`src/rtl/motion_sequencer.sv`:
```
// motion_sequencer
//   Timed navigation FSM feeding the motor controller. Converts start/stop
//   requests, an emergency stop and three obstacle sensors into five one-hot
//   drive commands. The front sensor is debounced. Turn and rotate manoeuvres
//   last a fixed number of cycles, set by a down-counter. Completed
//   manoeuvres are counted.
//
// Ports
//   clk            : system clock, rising edge
//   reset          : asynchronous, active-high reset
//   start          : level, request motion from IDLE or HALT
//   stop_req       : level, return to IDLE from any moving state
//   estop          : level, emergency stop (highest priority)
//   obstacle_front : front sensor, 1 = obstacle
//   obstacle_left  : left sensor, 1 = blocked
//   obstacle_right : right sensor, 1 = blocked
//   stop_motor, front_motor, turn_left, turn_right, rotate : one-hot commands
//   halted         : high while in HALT
//   maneuver_cnt   : completed manoeuvres, saturating at 255
module motion_sequencer #(
    parameter int DEBOUNCE_CYCLES = 4,
    parameter int TURN_CYCLES     = 8,
    parameter int ROTATE_CYCLES   = 16,
    parameter int TIMER_W         = 8
) (
    input  logic       clk,
    input  logic       reset,
    input  logic       start,
    input  logic       stop_req,
    input  logic       estop,
    input  logic       obstacle_front,
    input  logic       obstacle_left,
    input  logic       obstacle_right,
    output logic       stop_motor,
    output logic       front_motor,
    output logic       turn_left,
    output logic       turn_right,
    output logic       rotate,
    output logic       halted,
    output logic [7:0] maneuver_cnt
);

    // The debounce counter only ever reaches DEBOUNCE_CYCLES-1
    localparam int DEB_W = (DEBOUNCE_CYCLES > 1) ? $clog2(DEBOUNCE_CYCLES) : 1;
    localparam logic [DEB_W-1:0]   DEB_LAST  = DEB_W'(DEBOUNCE_CYCLES - 1);
    localparam logic [TIMER_W-1:0] TURN_LOAD = TIMER_W'(TURN_CYCLES - 1);
    localparam logic [TIMER_W-1:0] ROT_LOAD  = TIMER_W'(ROTATE_CYCLES - 1);

    if (DEBOUNCE_CYCLES < 1 || TURN_CYCLES < 1 || ROTATE_CYCLES < 1) begin : g_bad_cycles
        $error("motion_sequencer: cycle parameters must be >= 1");
    end
    if (TIMER_W < 1 || TIMER_W > 31 ||
        longint'(TURN_CYCLES)   > (longint'(1) << TIMER_W) ||
        longint'(ROTATE_CYCLES) > (longint'(1) << TIMER_W)) begin : g_bad_timer
        $error("motion_sequencer: TIMER_W too narrow for the manoeuvre lengths");
    end

    typedef enum logic [2:0] {
        S_IDLE   = 3'd0,
        S_FWD    = 3'd1,
        S_TURN_L = 3'd2,
        S_TURN_R = 3'd3,
        S_ROTATE = 3'd4,
        S_HALT   = 3'd5
    } state_t;

    state_t             r_state;
    state_t             w_next;
    logic [DEB_W-1:0]   r_deb;
    logic [TIMER_W-1:0] r_timer;
    logic [7:0]         r_cnt;

    logic w_in_man;     // currently in a timed manoeuvre
    logic w_man_next;   // next state is a timed manoeuvre
    logic w_accept;     // debounced front obstacle accepted this edge
    logic w_done;       // manoeuvre finishes normally on this edge

    assign w_in_man   = (r_state == S_TURN_L) || (r_state == S_TURN_R) || (r_state == S_ROTATE);
    assign w_man_next = (w_next == S_TURN_L) || (w_next == S_TURN_R) || (w_next == S_ROTATE);
    assign w_accept   = (r_state == S_FWD) && obstacle_front && (r_deb == DEB_LAST);
    // w_next is FORWARD only when neither estop nor stop_req intervened
    assign w_done     = w_in_man && (r_timer == '0) && (w_next == S_FWD);

    always_comb begin
        w_next = r_state;
        if (estop) begin
            w_next = S_HALT;
        end else begin
            case (r_state)
                S_IDLE, S_HALT: begin
                    if (start) w_next = S_FWD;
                end
                S_FWD: begin
                    if (stop_req) begin
                        w_next = S_IDLE;
                    end else if (w_accept) begin
                        // Left is preferred when both sides are clear
                        if (!obstacle_left)       w_next = S_TURN_L;
                        else if (!obstacle_right) w_next = S_TURN_R;
                        else                      w_next = S_ROTATE;
                    end
                end
                S_TURN_L, S_TURN_R, S_ROTATE: begin
                    if (stop_req)              w_next = S_IDLE;
                    else if (r_timer == '0)    w_next = S_FWD;
                end
                default: w_next = S_IDLE;
            endcase
        end
    end

    always_ff @(posedge clk or posedge reset) begin
        if (reset) begin
            r_state <= S_IDLE;
            r_deb   <= '0;
            r_timer <= '0;
            r_cnt   <= '0;
        end else begin
            r_state <= w_next;

            // Streak of high front samples; cleared on a low sample or on leaving FORWARD
            if (r_state == S_FWD && w_next == S_FWD && obstacle_front)
                r_deb <= r_deb + 1'b1;
            else
                r_deb <= '0;

            if (r_state == S_FWD && (w_next == S_TURN_L || w_next == S_TURN_R))
                r_timer <= TURN_LOAD;
            else if (r_state == S_FWD && w_next == S_ROTATE)
                r_timer <= ROT_LOAD;
            else if (w_man_next)
                r_timer <= r_timer - 1'b1;
            else
                r_timer <= '0;

            if (w_done && r_cnt != 8'hFF)
                r_cnt <= r_cnt + 1'b1;
        end
    end

    // Moore decode; unknown encodings show stop_motor so one-hot always holds
    always_comb begin
        stop_motor  = 1'b0;
        front_motor = 1'b0;
        turn_left   = 1'b0;
        turn_right  = 1'b0;
        rotate      = 1'b0;
        halted      = 1'b0;
        case (r_state)
            S_FWD:    front_motor = 1'b1;
            S_TURN_L: turn_left   = 1'b1;
            S_TURN_R: turn_right  = 1'b1;
            S_ROTATE: rotate      = 1'b1;
            S_HALT: begin
                stop_motor = 1'b1;
                halted     = 1'b1;
            end
            default:  stop_motor  = 1'b1;
        endcase
    end

    assign maneuver_cnt = r_cnt;

endmodule

```
`config.mk`:
```
export PLATFORM = asap7
export DESIGN_NAME = motion_sequencer
export DESIGN_NICKNAME = d
export VERILOG_FILES = /design/src/rtl/motion_sequencer.sv
export SDC_FILE = /design/constraint.sdc
export NUM_CORES = 1
export LEC_CHECK = 0
export ABC_CLOCK_PERIOD_IN_PS = 380
export BUFFER_PORTS_ARGS = -buffer_cell BUFx4_ASAP7_75t_R
export CAP_MARGIN = 20
export CORE_ASPECT_RATIO = 1.2
export CORE_MARGIN = 0.5
export CORE_UTILIZATION = 35
export CORNER = BC
export DETAILED_ROUTE_END_ITERATION = 10
export MAX_ROUTING_LAYER = M5
export PLACE_DENSITY_LB_ADDON = 0.1
export REMOVE_ABC_BUFFERS = 1
export SYNTH_ARGS = -nofsm -noshare
export SYNTH_HDL_FRONTEND = slang
export SYNTH_SLANG_ARGS = --single-unit
```
`constraint.sdc`:
```
# times in ps, capacitances in fF
create_clock -name clk -period 380 [get_ports clk]
set_input_delay 19 -clock clk [delete_from_list [all_inputs] [get_ports clk]]
set_output_delay 19 -clock clk [all_outputs]
set_load 5 [all_outputs]
```
==> results of run 1 <==
kinds of logic after synthesis:
logic type	share of synthesized area (%)
AOI/OAI and AO/OA	14.0
xor gates and xnor gates	9.92
buffers and inverters	7.36
DFF	43.7
other	0.240
and+or+nand+nor	24.8
state kept, by name (all words and copies together) (netlist names):
signal,cells
maneuver_cnt,8
r_timer,8
r_deb,2
r_state,3
power by group through the flow:
stage | clock network [mW] | logic, mW | registers (mW)
after floorplan | 0 | 0.118 | 0.118
after global placement | 0 | 0.158 | 0.121
after detailed placement | 0 | 0.158 | 0.121
after CTS | 0.0575 | 0.159 | 0.119
after global routing | 0.0589 | 0.164 | 0.121
final | 0.0560 | 0.158 | 0.118
worst min-delay path by stage:
stage	start	to	slack, ps
3_5_place_dp	maneuver_cnt[3]	maneuver_cnt[3]	42
6_report	estop	r_state[0]	3
5_1_grt	estop	r_state[0]	2
2_1_floorplan	obstacle_front	r_deb[1]	21
3_3_place_gp	maneuver_cnt[3]	maneuver_cnt[3]	42
4_1_cts	obstacle_front	r_deb[1]	0.4
per-layer routing:
metal / part of all wire (%) / global-route usage, % / up-vias / routed length, um
M1: - / - / 475 / -
M2: 37 / 14.2 / 675 / 125
M3: 55 / 14.7 / 53 / 185
M4: 4.4 / 1.48 / 16 / 15
M5: 3.8 / 2.49 / 0 / 13
M6: 0 / - / 0 / 0
M7: 0 / - / - / 0
final cells by class:
cell class	instances	area, um2	area share (%)
Multi-Input combinational cell	77	8.88	38.7
Sequential cell	21	7.96	34.7
Timing Repair Buffer	22	2.22	9.65
Tap cell	58	1.69	7.37
Tie cell	21	0.919	4.00
Inverter	19	0.846	3.68
Clock buffer	4	0.452	1.97
metrics by stage:
step	hold slack [ps]	power, mW	instance area (um2)	cells
global placement	41.9	0.279	22.4	217
finish	3.07	0.332	23.0	222
floorplan	21.1	0.236	18.6	138
detailed placement	42.5	0.280	22.4	217
global route	1.55	0.343	23.0	222
CTS	0.411	0.335	22.9	221
placed cells by master (no fill, tap or decap):
cell type	Yosys	routed
INVx2	1	1
OA21x2	5	5
OR5x1	1	1
AOI22x1	1	1
BUFx4	0	21
OA211x2	6	6
BUFx2	0	4
AOI21x1	3	3
AND5x1	3	3
AND3x4	1	1
NOR2x2	1	1
AND3x1	12	12
OR2x2	1	1
TIEHIx1	1	21
AO32x1	1	1
NAND2x1	3	3
AO31x2	1	1
XNOR2x2	8	8
OR3x1	3	3
NOR2x1	6	6
AOI211x1	1	1
XNOR2x1	3	3
AND4x1	4	4
INVx1	18	18
AND3x2	1	1
AND5x2	1	1
AND2x2	7	7
AO21x1	2	2
OR4x1	1	1
AO221x1	1	1
BUFx12	0	1
DFFASRHQNx1	21	21
==> metrics.md, run 1 <==
| Metric | Value |
|---|---|
| Post-synth top area share | `43.7%` |
| Clock power share | `16.8%` |
| DR vias | `1,219` |
| Final core occ | `44.9%` |
| Sequential fraction of the synthesis area | `43.7%` |
| Flop pwr share | `35.6%` |
| Fin worst setup slack | `141 ps` |
| I/O pin cnt | `22` |
| Setup CP Type | `flop to output port` |
| Post-route ant nets | `0` |
| DRC | `0` |
| Delay-heaviest family, CP | `buffers and inverters` |
| Capture point of the critical path | `stop_motor` |
| Slew @ Worst Pin | `129 ps` |
| Hold Buf Count CTS | `0` |
| R2r endpoint | `maneuver_cnt[1]` |
| Number of global-route vias before repair | `1,196` |
| CTS tree | `built` |
| NetSw | `130 uW` |
| Most frequent cell after synthesis | `DFFASRHQNx1` |
| Die span in y | `8.90 um` |
| Worst-case reg-to-reg path depth | `6` |
| DP Wirelength | `271 um` |
| Pwr dens | `14,500 nW/um2` |
| Startpoint Class | `flop` |
| Final WL | `339 um` |
| Fillcell total | `280` |
| Starting Density | `35.6%` |
| Area Overhead vs Synth | `26.0%` |
| # diodes | `0` |
| Worst path max stage delay | `58 ps` |
| Htree depth | `1` |
| CP dominant cell by count | `INVx1` |
| Int Pwr | `202 uW` |
| Slew margin rel. | `59.6%` |
| # port buffers | `21` |
| Clock buffer depth | `2` |
| Syn. warnings | `1` |
| Syn Inst Count | `122` |
| Crit-path cells | `INVx1, OR3x1, INVx1, OR3x1, INVx1, BUFx4` |
| RePlAce Congestion | `0.521` |
| Final worst-path cycle share | `62.8%` |
| Crit path capture type | `output port` |
| Lkg Pwr | `12.0 nW` |
| CTS-repair resized insts | `0` |
| Post-CTS Setup Inserts | `0` |
| Highest clock rate | `4.19 GHz` |
| Critical Path Start | `r_state[1]` |
| Final setup fails | `0` |
| CP Data Required Time | `361 ps` |
| Clock latency on the worst-skew pair | `35 ps` |
| Num rows | `29` |
| Outcome | `finished clean` |
| Core area | `51.2 um2` |
| Mapped cell area | `18.2 um2` |
| Main synth FF type | `DFFASRHQNx1` |
| Reg-to-reg slack, setup | `162 ps` |
| Place WS | `167 ps` |
| 1st-pass router iterations | `3` |
| Fraction of layout cells with a size suffix above 1 | `36.0%` |
| Fin nets | `173` |
| Clk root buf | `BUFx2` |
| Cell variety after synth | `32` |
| Synth async-reset ratio | `100%` |
| Routed WL per cell | `1.53 um` |
| Worst R2R Start | `r_state[1]` |
| Num CTS Buffers | `3` |
| Net Sw Frac | `39.1%` |
| Global-route wire length before repair | `563 um` |
| Final Hold Vio Count | `0` |
| Largest area contributor in the netlist | `DFFASRHQNx1` |
| Combinational share of power | `47.6%` |
| Worst-path clk slew | `28 ps` |
| Synth top area cells | `DFFASRHQNx1 (44%), XNOR2x2 (7.0%), AND3x1 (5.8%)` |
| Max-cap viol count | `0` |
| Slew Viols, Final | `0` |
| Worst hold path depth | `2` |
| Worst-path cell with the longest stage delay | `DFFASRHQNx1` |
| Drt initial violations | `32` |
| Worst Skew | `2.97 ps` |
| Buf+Inv Stages, Crit Path | `4` |
| Vias per inst | `5.49` |
| CP Data Arrival Time | `220 ps` |
| Yosys reg bits | `21` |
| Largest net degree at the start of global routing | `22` |
| Peak VDD IR | `2.12 mV` |
| Critical path fanouts, max | `8` |
| Clock sinks | `21` |
| Die Span X | `7.59 um` |
| Hold Path Class | `input pin to flop` |
| Overall Global Routing Usage | `8.83%` |
| Die Footprint | `67.6 um2` |
| Total global routing overflow | `0` |
| Fin crit period | `239 ps` |
| RSZ-0062 raised after global routing | `false` |
| TNS Setup | `0 ps` |
| Crit path depth | `6` |
| Top post-synthesis cells by count | `DFFASRHQNx1 (21), INVx1 (18), AND3x1 (12), XNOR2x2 (8), AND2x2 (7)` |
| Mean area per synthesized cell | `0.149 um2` |
Power figures use the tool's default switching activity.
==> inputs of run 2 (changes only) <==
ABC_AREA = 1   (was unset)
ABC_CLOCK_PERIOD_IN_PS = 240   (was 380)
clock period = 240 ps   (was 380 ps; I/O delays follow)
==> run 2 against run 1 <==
  * Wire length up 14%
  * Clock skew up 0.16 ps
  * First-iteration DRC count down 66%
  * Critical path depth up 2
  * Die area up 29%
  * Highest routed layer unchanged
  * Largest power group unchanged
  * Clock power up 20%
  * Worst setup slack worse by 130 ps
==> metrics.md, run 2 <==
| Metric | Value |
|---|---|
| CTS tree | `built` |
| Peak VDD IR | `2.64 mV (+25%)` |
| Routed WL per cell | `1.35 um (-12%)` |
| Outcome | `finished clean` |
| # diodes | `0 (unchanged)` |
| M2 WL | `146 um (+17%)` |
| Drt initial violations | `11 (-66%)` |
| RSZ-0062 raised after global routing | `false` |
| Worst-case reg-to-reg path depth | `8 (+2)` |
| Syn Inst Count | `172 (+41%)` |
| Startpoint Class | `flop` |
| Slew margin rel. | `57.5% (-2.2 points)` |
| Worst-path clk slew | `31 ps (+3 ps)` |
| Area Overhead vs Synth | `21.6%` |
| Htree depth | `1 (unchanged)` |
| Final cell count without fillers | `287 (+29%)` |
| Setup CP Type | `flop to flop` |
| Post-CTS Setup Inserts | `0 (unchanged)` |
| Lkg Pwr | `16.1 nW (+35%)` |
| Adder-cell share of the synthesized area | `0% (unchanged)` |
| TNS Setup | `0 ps (unchanged)` |
| Synth async-reset ratio | `100% (unchanged)` |
| DP Wirelength | `320 um (+18%)` |
| Synth top area cells | `DFFASRHQNx1 (33%), NAND2x1 (8.6%), NOR2x2 (6.0%)` |
| Fraction of layout cells with a size suffix above 1 | `37.6% (+1.6 points)` |
| Inst Count DP | `281 (+29%)` |
| 1st-pass router iterations | `3 (unchanged)` |
| M4 WL | `16 um (+6.7%)` |
| Compound-Gate Fraction of Synth Area | `10.1% (-3.9 points)` |
| Hold WS | `5.37 ps (+2.30 ps)` |
| Clk root buf | `BUFx2` |
| Register area | `7.96 um2 (unchanged)` |
| Mean area per synthesized cell | `0.142 um2 (-5.1%)` |
| Worst R2R Start | `r_timer[0]` |
| Main synth FF type | `DFFASRHQNx1` |
| M3 WL post-DR | `213 um (+15%)` |
| Largest area contributor in the netlist | `DFFASRHQNx1` |
| Critical Path Start | `r_timer[0]` |
| Max-cap viol count | `0 (unchanged)` |
| Number of global-route vias before repair | `1,498 (+25%)` |
| # port buffers | `21 (unchanged)` |
| Num CTS Buffers | `3 (unchanged)` |
| Highest clock rate | `4.38 GHz` |
| CP Data Arrival Time | `252 ps (+33 ps)` |
| RePlAce Congestion | `0.540 (+3.7%)` |
| Yosys reg bits | `21 (unchanged)` |
| Place WS | `16.2 ps (-150 ps)` |
| Final setup fails | `0 (unchanged)` |
| XOR/XNOR Fraction of Synth Area | `8.61% (-1.3 points)` |
| Total global routing overflow | `0 (unchanged)` |
| Sequential fraction of the synthesis area | `32.6% (-11 points)` |
| Fin crit period | `228 ps` |
| Simple-gate portion of the synthesized area | `40.0% (+15 points)` |
| Final Hold Vio Count | `0 (unchanged)` |
| Most common cell after layout, fill and taps aside | `NAND2x1` |
| Die Footprint | `87.4 um2 (+29%)` |
| CTS-repair resized insts | `0 (unchanged)` |
| Area of the multi-input gates | `14.3 um2 (+61%)` |
| Hold Path Class | `input pin to flop` |
| Die Span X | `8.62 um (+14%)` |
| Reg-to-reg slack, setup | `12 ps (-150 ps)` |
| Cell variety after synth | `26 (-19%)` |
| Critical path fanouts, max | `8 (unchanged)` |
| Clock buffer depth | `2 (unchanged)` |
| Most frequent cell after synthesis | `NAND2x1` |
| DR vias | `1,435 (+18%)` |
| Global-route wire length before repair | `660 um (+17%)` |
| Commonest cells after routing, fill and taps aside | `NAND2x1 (24), INVx1 (22), BUFx4 (21), DFFASRHQNx1 (21), TIEHIx1 (21)` |
| Core area | `67.4 um2 (+32%)` |
| Slew Viols, Final | `0 (unchanged)` |
| Fillcell total | `365 (+30%)` |
| Slew @ Worst Pin | `136 ps (+7.03 ps)` |
| Post-synth top area share | `32.6% (-11 points)` |
| Worst Skew | `3.12 ps (+0.157 ps)` |
| Final worst-path cycle share | `95.1%` |
| Fin nets | `230 (+33%)` |
| Clock sinks | `21 (unchanged)` |
| Crit path capture type | `flop` |
| Fin worst setup slack | `11.7 ps (-129 ps)` |
| Syn. warnings | `1 (unchanged)` |
| Final WL | `387 um (+14%)` |
| Vias per inst | `5.00 (-8.9%)` |
| Post-route ant nets | `0 (unchanged)` |
| Clock latency on the worst-skew pair | `37 ps (about the same)` |
| Worst hold path depth | `3 (+1)` |
| Pwr dens | `16,300 nW/um2 (+13%)` |
| Mapped cell area | `24.4 um2 (+34%)` |
| CP Data Required Time | `264 ps (-97 ps)` |
| Num rows | `33 (+14%)` |
| R2r endpoint | `r_timer[7]` |
| I/O pin cnt | `22 (unchanged)` |
| Capture point of the critical path | `r_timer[7]` |
| Die span in y | `10.1 um (+14%)` |
| Overall Global Routing Usage | `7.72% (-1.1 points)` |
| DRC | `0 (unchanged)` |
| Largest family of logic cells by synthesized area | `simple AND/OR/NAND/NOR gates` |
| Largest net degree at the start of global routing | `22 (unchanged)` |
| Starting Density | `36.2% (+0.59 points)` |
| Top post-synthesis cells by count | `NAND2x1 (24), INVx1 (22), DFFASRHQNx1 (21), NOR2x1 (14)` |
run 2: cell count changes in the layout (fill, tap and decap cells not counted), moves of 6 or more:
cell     delta
OAI21x1    +10
XOR2x2      +8
AND3x1      -6
OA211x2     -6
NOR2x1      +8
NAND3x1     +9
NAND2x1    +21
NOR2x2      +9
NAND2x2     +9
run 2: cell families after synthesis:
family                    Yosys count
and+or+nand+nor                    82
AOI/OAI and AO/OA                  22
other                               1
xor gates and xnor gates           13
DFF                                21
buffers and inverters              33
run 2: area by class of cell:
type / count / area share, %
clock buffers: 3 / 0.737
clock inverters: 1 / 0.295
inverters: 30 / 5.06
multi-input cells: 117 / 48.3
flip-flops and latches: 21 / 26.8
well taps: 66 / 6.49
tie cells: 21 / 3.10
repair buffers: 28 / 9.19
run 2: through the flow:
| step | power (mW) | utilization [%] | area (um2) |
|---|---|---|---|
| final | 0.485 | 44.0 | 29.7 |
| after global routing | 0.505 | 44.0 | 29.7 |
| after CTS | 0.492 | 44.0 | 29.7 |
| after detailed placement | 0.423 | 43.4 | 29.2 |
| after global placement | 0.422 | 43.4 | 29.2 |
| after floorplan | 0.372 | - | 24.7 |
run 2: metal layers:
layer  up-vias  share of wire (%)  track usage, %
M1         597                  -               -
M2         783                 38            12.8
M3          40                 55            13.2
M4          15                4.1            1.02
M5           0                2.8            1.70
M6           0                  0               -
M7           -                  0               -
run 2: how the worst min path moves through the flow:
stage                 endpoint          start  slack, ps
floorplan           r_state[1]          estop          8
global route        r_state[2]  obstacle_left          4
detailed placement  r_state[1]          estop         28
finish              r_state[2]  obstacle_left          5
CTS                 r_state[2]  obstacle_left          4
global placement    r_state[1]          estop         28
run 2: worst max-delay path, stage by stage, from the launching register on:
cell,delay (ps)
DFFASRHQNx1,60
NAND2x2,23
NOR2x2,16
NAND2x2,15
NAND2x1,13
OAI21x1,16
AOI21x1,17
AOI21x1,28
AND3x1,24
run 2: where the power goes:
group / internal (mW) / switching, mW / total, mW
registers: 0.118 / 0.0247 / 0.143
logic: 0.122 / 0.153 / 0.275
clock network: 0.0201 / 0.0471 / 0.0672
total: 0.260 / 0.225 / 0.485
run 2: repair_timing:
item	4_1_cts	5_1_grt
hold buffers	2	0
endpoints found under the hold margin	2	0
endpoints found under the setup margin	0	0
